<file path="src/rtl/mux_scan_pkg.sv">
// Shared types and constants for the analog-mux scan controller.
package mux_scan_pkg;

  // Scan FSM states.
  typedef enum logic [1:0] {
    IDLE   = 2'b00,
    SETTLE = 2'b01,
    SAMPLE = 2'b10,
    DONE   = 2'b11
  } state_e;

  // Mux select encoding {s1,s2} for each channel.
  localparam logic [1:0] CH0 = 2'b00;
  localparam logic [1:0] CH1 = 2'b01;
  localparam logic [1:0] CH2 = 2'b10;
  localparam logic [1:0] CH3 = 2'b11;

  // Default width of the settle-count input.
  localparam int SETTLE_W_DEF = 4;

  // Map a channel index onto the mux select code.
  function automatic logic [1:0] ch_to_sel(input logic [1:0] ch);
    logic [1:0] sel;
    case (ch)
      2'd0:    sel = CH0;
      2'd1:    sel = CH1;
      2'd2:    sel = CH2;
      default: sel = CH3;
    endcase
    return sel;
  endfunction

endpackage

</file>
<file path="src/rtl/settle_timer.sv">
// Dwell counter: loaded with max(count,1)-1, expired when it reaches zero.
// A load of N therefore gives exactly max(N,1) enabled cycles; the counter
// saturates at zero and never wraps.
module settle_timer #(
  parameter int W = 4
) (
  input  logic         clk,
  input  logic         rst_n,
  input  logic         load,
  input  logic [W-1:0] count,
  input  logic         enable,
  output logic         expired
);

  logic [W-1:0] cnt_q;
  logic [W-1:0] cnt_d;

  // Next-count: load takes priority, otherwise count down to zero and stop.
  always_comb begin
    // NOTE: every always_comb output gets a default first so no path can infer a latch.
    cnt_d = cnt_q;
    if (load) begin
      cnt_d = (count == '0) ? '0 : count - W'(1);
    end else if (enable && cnt_q != '0) begin
      cnt_d = cnt_q - W'(1);
    end
  end

  // Counter register.
  always_ff @(posedge clk or negedge rst_n) begin
    // NOTE: sequential state uses non-blocking assignments so every flop samples pre-edge values.
    if (!rst_n) cnt_q <= '0;
    else        cnt_q <= cnt_d;
  end

  assign expired = (cnt_q == '0);

endmodule

</file>
<file path="src/rtl/mux_scan_ctrl.sv">
// Scans the four inputs of an external 4:1 mux: for each channel it drives
// the select, dwells for the settle time, samples d, and after channel 3
// publishes the sampled word and a mismatch flag against the expected word.
module mux_scan_ctrl
  import mux_scan_pkg::*;
#(
  parameter int SETTLE_W = SETTLE_W_DEF,
  parameter int NCH      = 4
) (
  input  logic                clk,
  input  logic                rst_n,
  input  logic                start,
  input  logic [SETTLE_W-1:0] settle,
  input  logic [3:0]          expected,
  input  logic                d,
  output logic                s1,
  output logic                s2,
  output logic                busy,
  output logic                done,
  output logic [3:0]          result,
  output logic                mismatch
);

  localparam logic [1:0] LAST_CH = 2'(NCH - 1);

  state_e              state_q, state_d;
  logic [1:0]          ch_q, ch_d;
  logic [1:0]          sel_q, sel_d;
  logic [3:0]          shadow_q, shadow_d;
  logic [SETTLE_W-1:0] settle_q, settle_d;
  logic [3:0]          expected_q, expected_d;
  logic [3:0]          result_q, result_d;
  logic                mismatch_q, mismatch_d;
  logic                busy_q, busy_d;
  logic                done_q, done_d;

  logic                tmr_load;
  logic                tmr_enable;
  logic [SETTLE_W-1:0] tmr_count;
  logic                tmr_expired;

  // At start the timer must see the live settle input, since settle_q is
  // only being captured on that same edge; later channels use the latched copy.
  assign tmr_count = (state_q == IDLE) ? settle : settle_q;

  settle_timer #(
    .W (SETTLE_W)
  ) u_settle_timer (
    .clk     (clk),
    .rst_n   (rst_n),
    .load    (tmr_load),
    .count   (tmr_count),
    .enable  (tmr_enable),
    .expired (tmr_expired)
  );

  // Next-state and next-output logic for the scan FSM.
  always_comb begin
    state_d    = state_q;
    ch_d       = ch_q;
    sel_d      = sel_q;
    shadow_d   = shadow_q;
    settle_d   = settle_q;
    expected_d = expected_q;
    result_d   = result_q;
    mismatch_d = mismatch_q;
    tmr_load   = 1'b0;
    tmr_enable = 1'b0;

    case (state_q)
      IDLE: begin
        if (start) begin
          settle_d   = settle;
          expected_d = expected;
          ch_d       = 2'd0;
          sel_d      = ch_to_sel(2'd0);
          shadow_d   = '0;
          tmr_load   = 1'b1;
          state_d    = SETTLE;
        end
      end

      SETTLE: begin
        tmr_enable = 1'b1;
        if (tmr_expired) state_d = SAMPLE;
      end

      SAMPLE: begin
        shadow_d[ch_q] = d;
        if (ch_q == LAST_CH) begin
          // Publish on this edge so result/mismatch are already valid in DONE.
          result_d   = shadow_d;
          mismatch_d = |(shadow_d ^ expected_q);
          state_d    = DONE;
        end else begin
          ch_d     = ch_q + 2'd1;
          sel_d    = ch_to_sel(ch_q + 2'd1);
          tmr_load = 1'b1;
          state_d  = SETTLE;
        end
      end

      DONE: begin
        // start is deliberately ignored here; a new scan begins only from IDLE.
        state_d = IDLE;
      end

      default: state_d = IDLE;
    endcase

    busy_d = (state_d != IDLE);
    done_d = (state_d == DONE);
  end

  // FSM state and registered outputs.
  always_ff @(posedge clk or negedge rst_n) begin
    if (!rst_n) begin
      // NOTE: the shadow and latched operands are reset too, so an aborted scan leaves nothing behind.
      state_q    <= IDLE;
      ch_q       <= '0;
      sel_q      <= CH0;
      shadow_q   <= '0;
      settle_q   <= '0;
      expected_q <= '0;
      result_q   <= '0;
      mismatch_q <= 1'b0;
      busy_q     <= 1'b0;
      done_q     <= 1'b0;
    end else begin
      state_q    <= state_d;
      ch_q       <= ch_d;
      sel_q      <= sel_d;
      shadow_q   <= shadow_d;
      settle_q   <= settle_d;
      expected_q <= expected_d;
      result_q   <= result_d;
      mismatch_q <= mismatch_d;
      busy_q     <= busy_d;
      done_q     <= done_d;
    end
  end

  assign s1       = sel_q[1];
  assign s2       = sel_q[0];
  assign busy     = busy_q;
  assign done     = done_q;
  assign result   = result_q;
  assign mismatch = mismatch_q;

endmodule

</file>
<file path="config.mk">
export PLATFORM = asap7
export DESIGN_NAME = mux_scan_ctrl
export DESIGN_NICKNAME = d
export VERILOG_FILES = /design/src/rtl/mux_scan_pkg.sv /design/src/rtl/settle_timer.sv /design/src/rtl/mux_scan_ctrl.sv
export SDC_FILE = /design/constraint.sdc
export NUM_CORES = 1
export LEC_CHECK = 0
export ABC_CLOCK_PERIOD_IN_PS = 230
export BUFFER_PORTS_ARGS = -buffer_cell BUFx2_ASAP7_75t_R
export CORE_UTILIZATION = 40
export CORNER = BC
export CTS_CLUSTER_SIZE = 10
export DETAILED_ROUTE_END_ITERATION = 7
export PLACE_DENSITY = 0.57
export RECOVER_POWER = 50
export SLEW_MARGIN = 20
export SYNTH_ARGS = -nofsm -noshare
export SYNTH_HDL_FRONTEND = slang
export SYNTH_SLANG_ARGS = --single-unit
</file>
<file path="constraint.sdc">
# times in ps, capacitances in fF
create_clock -name clk -period 230 [get_ports clk]
set_input_delay 46 -clock clk [delete_from_list [all_inputs] [get_ports clk]]
set_output_delay 46 -clock clk [all_outputs]
set_load 2 [all_outputs]
</file>
# After elaboration in Yosys (flattened, before gate mapping)
# Cells that the tools add are included.
# totals
regBits,29
inputBits,12
output_inout_bits,9
word_cells,64
# op_classes
n_addsub,3
magnitude_cmp,2
eq_ne,9
muxes,23
n_bitwise,1
reduce_logical,15
# op_table
op,n
$mux W4,5
$mux W2,6
$eq A2 B2 Y1 const B,5
$logic_not A4 Y1,2
$pmux W2 S2,2
$pmux W2 S4,1
$pmux W4 S2,1
$sub A4 B1 Y4 const B,2
$pmux W2 S3,1
$reduce_and A2 Y1,3
$reduce_bool A2 Y1,3
$bwmux W4,1
$eq A2 B1 Y1 const B,2
$logic_not A2 Y1,2
$mux W1,4
$ne A2 B2 Y1 const B,2
$reduce_bool A4 Y1,1
$reduce_or A4 Y1,1
$xor A4 B4 Y4,1
$lt A2 B3 Y1 const B,1
$reduce_and A3 Y1,1
$add A2 B1 Y2 const B,1
$demux W1 S2,1
$ge A2 B1 Y1 const B,1
2 further kinds,3

# Logic depth before layout (Yosys ltp)
# Gate-level depths: netlist (run 1).
# logic_depth
ltp_word,7
depth_mapped,7
mapped_depth_nobuf,5

# Cells and area by module
# Synthesis (run 1) repeated with hierarchy kept, for this count alone.
# hier_totals
cells_unflattened,164
hier_area_um2,23.153
# by_module_without_submodules
module,instances,cells_each,area_per_inst_um2,seq_area_each_um2
mux_scan_ctrl,1,129,18.852,8.719
settle_timer,1,35,4.301,1.516

# Worst setup path before layout (run 1)
# OpenSTA, ideal clock, no wires.
# synth_path
path_type,reg-to-reg
start,reg state_q[1]
end,reg u_settle_timer.cnt_q[2]
setup_ps,14.8
t_arrival_ps,150.1
required_ps,215.2
slack_ps,65.1
stages_incl_launch_ff,8
n_path_buf,2
period_less_slack_ps,164.9
path_cell_list,DFFASRHQNx1 BUFx6f INVx6 BUFx12f OAI21x1 AO21x1 OA211x2 NOR2x1
# synth_via
elab_chain_len,5
word_cells_on_any_way,12
cone_classes,add/sub (1); eq/ne (2); mux (5); reduce/logical (4)
# synth_rtl
item,line_no,rtl
from (decl),mux_scan_ctrl.sv:26,"state_e state_q, state_d;"
from (signal assigned),mux_scan_ctrl.sv:130,state_q <= state_d;
$logic_not A2 Y1,"mux_scan_ctrl.sv:44, mux_scan_ctrl.sv:70",
$mux W4,mux_scan_ctrl.sv:44,assign tmr_count = (state_q == IDLE) ? settle : settle_q;
$sub A4 B1 Y4 / $logic_not A4 Y1 (equally long branches),settle_timer.sv:23,cnt_d = (count == '0) ? '0 : count - W'(1);
$mux W4,settle_timer.sv:23,
$mux W4,settle_timer.sv:22,if (load) begin
to (signal assigned),settle_timer.sv:33,else cnt_q <= cnt_d;
to (decl),settle_timer.sv:15,logic [W-1:0] cnt_q;
# Parallel ways exist; a longest one is shown, timed or not.
# A chain may end at the register's enable or synchronous reset.

# Final worst setup path (run 1)
# layout_path
start,reg state_q[0]
end,reg expected_q[2]
# layout_via
elab_chain_len,2
# layout_rtl
item,line_no,rtl
$logic_not A2 Y1,mux_scan_ctrl.sv:70,case (state_q)
$reduce_and A2 Y1 (no source line),-,
to (signal assigned),mux_scan_ctrl.sv:135,expected_q <= expected_d;
to (decl),mux_scan_ctrl.sv:31,"logic [3:0] expected_q, expected_d;"
# Every way passes these cells.

==> results.txt, run 1 <==
DRC violations left -> 0
Final Slew Violations -> 0
Final Skew -> 2.419 ps
Setup Viol. Count Final -> 0
Overall Global Routing Usage -> 5.426%
worst r2r path cells -> 3
final net count -> 216
M4 Use GR -> 1.837%
wl on M2 -> 154 um
Clock transition at path regs -> 32 ps
Critical Path, Cell by Cell -> BUFx2, AND3x1, AO21x1
WP data arrival -> 227 ps
Yosys reg bits -> 27
hpwl dp -> 295.5 um
Tmin final -> 201.4 ps
Die ar. -> 91.34 sq um
Main synth FF type -> DFFASRHQNx1
GRT M3 Usage -> 10.76%
Rows -> 27
Crit path required time -> 255 ps
slew of the pin with the lowest slew margin -> 101.9 ps
WS Path Type -> flip-flop to flip-flop
Design Area, Final -> 26.21 sq um
layer with the highest usage -> M2
# diodes -> 0
Area growth, synth to finish -> 14.74%
library cells used by synthesis -> 34
core area -> 54.72 sq um
via count -> 1,528
clock buffer depth -> 2
Initial Util -> 41.75%
Crit path largest cell delay -> 70 ps
maximum VDD drop -> 5.278 mV
RR Endpoint -> expected_q[2]$_DFFE_PN0P_
routed wire length -> 382 um
Via-to-Cell Ratio -> 5.946
placed cell count -> 253
Iter 0 DRT Violations -> 26
GPL Wtd Cong -> 0.5371
Finished Core Util -> 47.91%
mapped cell area -> 22.85 sq um
Crit-path slowest cell -> DFFASRHQNx1
final setup TNS -> 0 ps
Routed Antenna Nets -> 0
leakage power -> 12.46 nW
grt ovf -> 0
Max Fanout on Critical Path -> 16
HP Class -> primary input to async pin
Avg Cell Area, Syn -> 0.1419 sq um
Root Buffer -> BUFx2
TritonRoute pass-1 iters -> 3
Hold Vio Cnt, Final -> 0
Finished Layout Cells -> 257
WL M3 -> 183 um
worst-skew pair later-pin latency -> 37 ps
H-tree depth -> 1
CTS tree -> done
I/O pin cnt -> 21
Num CTS Buffers -> 3
family with the most delay on the worst path -> flip-flops
CP Capture Type -> flip-flop
Die Y -> 9.557 um
post_cts resized -> 0
final hold slack -> 16.18 ps
yosys warns -> 1
drt wl/cell -> 1.486 um
Max Cap Viol -> 0
global-route wire length before repair -> 629 um
clock sinks -> 27
share of layout cells above drive strength 1 -> 30.05%
Die W -> 9.557 um
IO Port Bufs -> 20
status -> finished clean
P per Cell Area -> 30,620 nW/um^2
GR Util M2 -> 12.23%
Max Fclk -> 4965 MHz
reg-to-reg critical path startpoint -> state_q[0]$_DFF_PN0_
Seq/Total Area, Yosys -> 44.80%
M4 wire length -> 35 um
largest net degree at the start of global routing -> 28
RSZ-0062 raised after global routing -> false
post-CTS setup buffers -> 0
CP bufs+invs -> 1
Async S/R FF share, synth -> 100.0%
vias in the first global route -> 1,424
Post-CTS Hold Buffers -> 0
Mapped Cells -> 161
placed inst area -> 25.94 sq um
period utilization -> 87.58%
R2R setup slack -> 29 ps
Max-Slew Margin vs Limit -> 68.16%
CP Launch Type -> flip-flop
most frequent cells in the layout -> DFFASRHQNx1, TIEHIx1, BUFx2
-- stage by stage --
step | setup slack (ps) | power [mW]
4_1_cts | 32.40 | 0.8042
5_1_grt | 22.25 | 0.8298
2_1_floorplan | 65.05 | 0.7210
3_3_place_gp | 39.01 | 0.7259
3_5_place_dp | 37.43 | 0.7307
6_report | 28.57 | 0.8027
-- worst max path at each step --
stage                     slack (ps)                                  end  cells past startpoint                  from
after floorplan                   65  u_settle_timer.cnt_q[2]$_DFFE_PN0P_                      7  state_q[1]$_DFF_PN0_
after global placement            39  u_settle_timer.cnt_q[0]$_DFFE_PN0P_                      5  state_q[1]$_DFF_PN0_
after detailed placement          37            expected_q[0]$_DFFE_PN0P_                      4  state_q[0]$_DFF_PN0_
after CTS                         32                                   s2                      2   ch_q[0]$_DFFE_PN0P_
after global routing              22            expected_q[2]$_DFFE_PN0P_                      4  state_q[0]$_DFF_PN0_
final                             29            expected_q[2]$_DFFE_PN0P_                      3  state_q[0]$_DFF_PN0_
-- state kept, by name (all words and copies together), names as in the netlist, 2 cells and up --
name                  count
ch_q                      2
expected_q                4
result                    4
settle_q                  4
shadow_q                  4
state_q                   2
u_settle_timer.cnt_q      4
-- cell families after synthesis --
| family | share of synthesized area (%) |
|---|---|
| other | 0.1914 |
| xor gates and xnor gates | 3.510 |
| and+or+nand+nor | 18.89 |
| buffers and inverters | 10.15 |
| DFF | 44.80 |
| AOI/OAI and AO/OA | 22.46 |
-- final cells by class --
class	instances	area, sq um
tie cells	27	1.181
well taps	54	1.575
repair buffers	21	1.531
multi-input cells	100	10.25
clock buffers	4	0.2916
fillers	304	28.50
inverters	24	1.152
flip-flops and latches	27	10.24
-- cells in the mapped netlist, types with 4 or more instances --
library cell  number  area [sq um]
DFFASRHQNx1       27         10.24
NOR2x1            14         1.225
OA211x2            5        0.5832
AND3x1             5        0.4374
AO21x1            20         1.750
AO32x1             4        0.4666
INVx1             21        0.9185
OR3x1              8        0.6998
AND2x2             6        0.5249
OA21x2            10         1.021
XNOR2x2            4        0.6415
-- layer usage --
layer / up-vias / share of wire [%]
M7: - / 0
M6: 0 / 0
M5: 0 / 2.1
M4: 12 / 9.2
M3: 73 / 48
M2: 843 / 40
M1: 600 / -
-- power breakdown --
part | switching [mW] | internal, mW
logic | 0.190 | 0.230
clock network | 0.0520 | 0.0235
registers | 0.0784 | 0.229
total | 0.321 | 0.482
Note: power is estimated with default switching activity, not from simulation.
==> run 2: changes to the inputs <==
- CORE_ASPECT_RATIO: not set -> 1.75
- CORE_UTILIZATION: 40 -> 58
- PLACE_DENSITY: 0.57 -> 0.78
==> results.txt, run 2 (same netlist as run 1, synthesis figures left out) <==
Die W -> 6.744 um
Initial Util -> 60.04%
WP data arrival -> 224 ps
Num CTS Buffers -> 3
Crit-path slowest cell -> DFFASRHQNx1
Max Cap Viol -> 0
Rows -> 30
Max Fclk -> 5033 MHz
hpwl dp -> 300.7 um
Clock transition at path regs -> 34 ps
DRC violations left -> 0
Post-CTS Hold Buffers -> 0
final net count -> 216
Area growth, synth to finish -> 16.21%
Tmin final -> 198.7 ps
drt wl/cell -> 1.433 um
Routed Antenna Nets -> 0
core area -> 38.05 sq um
clock sinks -> 27
I/O pin cnt -> 21
CP Capture Type -> flip-flop
final hold slack -> 13.02 ps
Die ar. -> 69.48 sq um
# diodes -> 0
Final Slew Violations -> 0
Hold Vio Cnt, Final -> 0
largest net degree at the start of global routing -> 28
Iter 0 DRT Violations -> 25
fillers -> 218
period utilization -> 86.38%
post-CTS setup buffers -> 0
vias in the first global route -> 1,499
Crit path largest cell delay -> 66 ps
maximum VDD drop -> 9.336 mV
Max Fanout on Critical Path -> 10
Root Buffer -> BUFx2
HP Class -> primary input to async pin
Critical Path, Cell by Cell -> BUFx2, OAI21x1, AO21x1, OA211x2, NOR2x1
Via-to-Cell Ratio -> 5.757
WS Path Type -> flip-flop to flip-flop
IO Port Bufs -> 20
GPL Wtd Cong -> 0.5194
grt ovf -> 0
CTS tree -> done
Die Y -> 10.30 um
most frequent cells in the layout -> DFFASRHQNx1, TIEHIx1, BUFx2
leakage power -> 12.64 nW
multi-input logic area -> 10.25 sq um
Max-Slew Margin vs Limit -> 69.25%
via count -> 1,514
FF/Latch Area -> 10.24 sq um
clock buffer depth -> 2
Final Power -> 0.8297 mW
RSZ-0062 raised after global routing -> false
worst-skew pair later-pin latency -> 38 ps
status -> finished clean
global-route wire length before repair -> 637 um
CP Launch Type -> flip-flop
Crit path required time -> 255 ps
post_cts resized -> 0
routed wire length -> 377 um
final setup TNS -> 0 ps
P per Cell Area -> 31,250 nW/um^2
slew of the pin with the lowest slew margin -> 98.39 ps
share of layout cells above drive strength 1 -> 30.05%
H-tree depth -> 1
TritonRoute pass-1 iters -> 3
Final Skew -> 3.300 ps
Overall Global Routing Usage -> 7.018%
Setup Viol. Count Final -> 0
[run 2: cell types whose count changed in the layout (fill, tap and decap cells not counted)]
cell	change
BUFx2	-1
BUFx12	+1
[run 2: area by class of cell]
class                      count  share of cell area, %
sequential                    27                  38.55
multi-input combinational    100                  38.60
inverter                      24                  4.338
clock buffer                   4                  1.702
tie                           27                  4.448
tap                           60                  6.590
timing repair buffer          21                  5.766
[run 2: final timing paths]
path,from,endpoint,slack [ps],cells after the start
setup / recovery,state_q[0]$_DFF_PN0_,u_settle_timer.cnt_q[2]$_DFFE_PN0P_,31,5
setup reg to reg,state_q[0]$_DFF_PN0_,u_settle_timer.cnt_q[2]$_DFFE_PN0P_,31,5
hold / removal,rst_n,done$_DFF_PN0_,13,1
min in group clk,expected[3],expected_q[3]$_DFFE_PN0P_,17,2
max in group asynchronous,rst_n,expected_q[1]$_DFFE_PN0P_,191,1
hold reg to reg,shadow_q[1]$_DFFE_PN0P_,shadow_q[1]$_DFFE_PN0P_,48,2
[run 2: stage by stage]
step	instances	worst slack [ps]	util, %	cell area, sq um
2_1_floorplan	187	65.05	-	23.98
6_report	263	31.31	69.77	26.55
3_3_place_gp	259	40.23	68.62	26.11
3_5_place_dp	259	37.26	68.62	26.11
4_1_cts	263	33.45	69.81	26.56
5_1_grt	263	25.14	69.77	26.55
[run 2: report_power, final]
| part | internal, mW | total, mW | switching, mW |
|---|---|---|---|
| logic | 0.229 | 0.423 | 0.194 |
| registers | 0.229 | 0.305 | 0.0763 |
| clock network | 0.0476 | 0.101 | 0.0538 |
[run 2: critical path, delay by kind of cell (launching register included)]
family / cells / cell delay [ps]
AOI/OAI and AO/OA: 3 / 77
buffers and inverters: 1 / 33
DFF: 1 / 66
and+or+nand+nor: 1 / 9
[run 2: metal layers]
| metal | up-vias | global-route usage [%] | wire length (um) |
|---|---|---|---|
| M6 | 0 | 0 | 0 |
| M5 | 0 | 1.973 | 12 |
| M7 | - | 0 | 0 |
| M3 | 53 | 16.65 | 227 |
| M1 | 600 | - | - |
| M4 | 16 | 1.391 | 17 |
| M2 | 845 | 13.35 | 121 |
==> run 3: changes to the inputs <==
- ABC_AREA: not set -> 1
- GPL_TIMING_DRIVEN: not set -> 0
- MAX_ROUTING_LAYER: not set -> M5
==> results.txt, run 3 <==
maximum VDD drop -> 8.849 mV
Max Fclk -> 5020 MHz
most used cell, CP -> BUFx2
Main synth FF type -> DFFASRHQNx1
worst-skew pair later-pin latency -> 39 ps
Yosys reg bits -> 27
Clock transition at path regs -> 36 ps
leakage power -> 14.11 nW
most numerous cell in the Yosys netlist -> INVx1
via count -> 1,690
Critical Path, Cell by Cell -> BUFx2, INVx1, BUFx2
Area growth, synth to finish -> 18.74%
WS Path Type -> flip-flop to output port
Crit-path slowest cell -> DFFASRHQNx1
H-tree depth -> 1
RSZ-0062 raised after global routing -> false
M4 wire length -> 20 um
final net count -> 255
grt ovf -> 0
CTS tree -> done
Num CTS Buffers -> 3
family with the most delay on the worst path -> buffers and inverters
GPL Wtd Cong -> 0.5466
CP Launch Type -> flip-flop
Initial Util -> 60.33%
status -> finished clean
TritonRoute pass-1 iters -> 2
Max Cap Viol -> 0
Synth top area share -> 41.25%
Via-to-Cell Ratio -> 5.559
final setup TNS -> 0 ps
period utilization -> 86.61%
Setup WS pre-CTS -> 42.13 ps
Setup Viol. Count Final -> 0
Die W -> 6.944 um
library cells used by synthesis -> 25
CP Capture Type -> output port
Rows -> 31
Final Skew -> 4.472 ps
CP bufs+invs -> 3
Routed Antenna Nets -> 0
Max Fanout on Critical Path -> 10
drt wl/cell -> 1.431 um
share of layout cells above drive strength 1 -> 21.90%
most common library cells after synthesis -> INVx1, DFFASRHQNx1, NAND2x1
# diodes -> 0
Max-Slew Margin vs Limit -> 72.43%
vias in the first global route -> 1,689
IO Port Bufs -> 20
Hold Vio Cnt, Final -> 0
core area -> 41.13 sq um
Die ar. -> 73.97 sq um
synth top area cells -> DFFASRHQNx1, NAND2x1, AOI21x1, AO21x1, NOR2x1
I/O pin cnt -> 21
DRC violations left -> 0
WP data arrival -> 153 ps
global-route wire length before repair -> 727 um
mapped cell area -> 24.82 sq um
wl on M2 -> 138 um
Overall Global Routing Usage -> 9.872%
Seq/Total Area, Yosys -> 41.25%
post-CTS setup buffers -> 0
Async S/R FF share, synth -> 100.0%
Post-CTS Hold Buffers -> 0
most frequent cells in the layout -> INVx1, DFFASRHQNx1, TIEHIx1
hpwl dp -> 356.3 um
Crit path largest cell delay -> 44 ps
yosys warns -> 1
Root Buffer -> BUFx2
Iter 0 DRT Violations -> 16
Die Y -> 10.65 um
slew of the pin with the lowest slew margin -> 88.24 ps
crit path launch -> ch_q[0]$_DFFE_PN0P_
Mapped Cells -> 192
HP Class -> primary input to async pin
placed cell count -> 300
clock sinks -> 27
Crit path required time -> 184 ps
leading area contributor after synthesis -> DFFASRHQNx1
clock buffer depth -> 2
most common cell after layout, fill and taps aside -> INVx1
Final Slew Violations -> 0
P per Cell Area -> 29,150 nW/um^2
WL M3 -> 259 um
reg-to-reg critical path startpoint -> state_q[0]$_DFF_PN0_
Tmin final -> 199.2 ps
largest net degree at the start of global routing -> 28
Avg Cell Area, Syn -> 0.1292 sq um
post-route setup slack -> 30.80 ps
final hold slack -> 13.57 ps
post_cts resized -> 0
routed wire length -> 435 um
Finished Layout Cells -> 304
[run 3: path summary, 6_finish.rpt]
kind	end	slack, ps	cells after the start
max	s2	31	3
min	result[2]$_DFFE_PN0P_	14	1
max reg2reg	u_settle_timer.cnt_q[1]$_DFFE_PN0P_	38	8
min reg2reg	settle_q[0]$_DFFE_PN0P_	39	1
max in group asynchronous	settle_q[2]$_DFFE_PN0P_	193	1
min in group clk	expected_q[3]$_DFFE_PN0P_	16	2
[run 3: routing by layer]
metal	global-route usage (%)	share of wire, %
M3	19.04	60
M7	-	0
M6	-	0
M4	0.8850	4.6
M5	2.764	3.7
M2	13.47	32
[run 3: cells by family (layout without fill, tap and decap cells)]
logic type / after synthesis / count (layout) / synth area share, %
other cells: 1 / 27 / 0.1763
flops: 27 / 27 / 41.25
buf+inv: 44 / 68 / 9.636
xor+xnor: 1 / 1 / 0.7051
compound gates: 52 / 52 / 22.50
simple gates: 67 / 67 / 25.73
[run 3: power breakdown]
group          switching [mW]  internal, mW
Clock                  0.0570        0.0211
Combinational           0.317         0.198
Sequential             0.0410         0.225
[run 3: per-stage QoR]
| stage | instance area (sq um) | util (%) | total power [mW] |
|---|---|---|---|
| floorplan | 25.95 | - | 0.7234 |
| finish | 29.47 | 71.64 | 0.8590 |
| global route | 29.47 | 71.64 | 0.8894 |
| CTS | 29.52 | 71.78 | 0.8615 |
| detailed placement | 29.22 | 71.04 | 0.7854 |
| global placement | 29.22 | 71.04 | 0.7741 |
[run 3: final cells by class]
type                       instances  area (sq um)
multi-input combinational        120         12.15
fill                             240         11.66
sequential                        27         10.24
tap                               62         1.808
inverter                          39         1.779
timing repair buffer              20         1.458
tie                               27         1.181
buffer                             5        0.5540
clock buffer                       3        0.2187
clock inverter                     1       0.08748
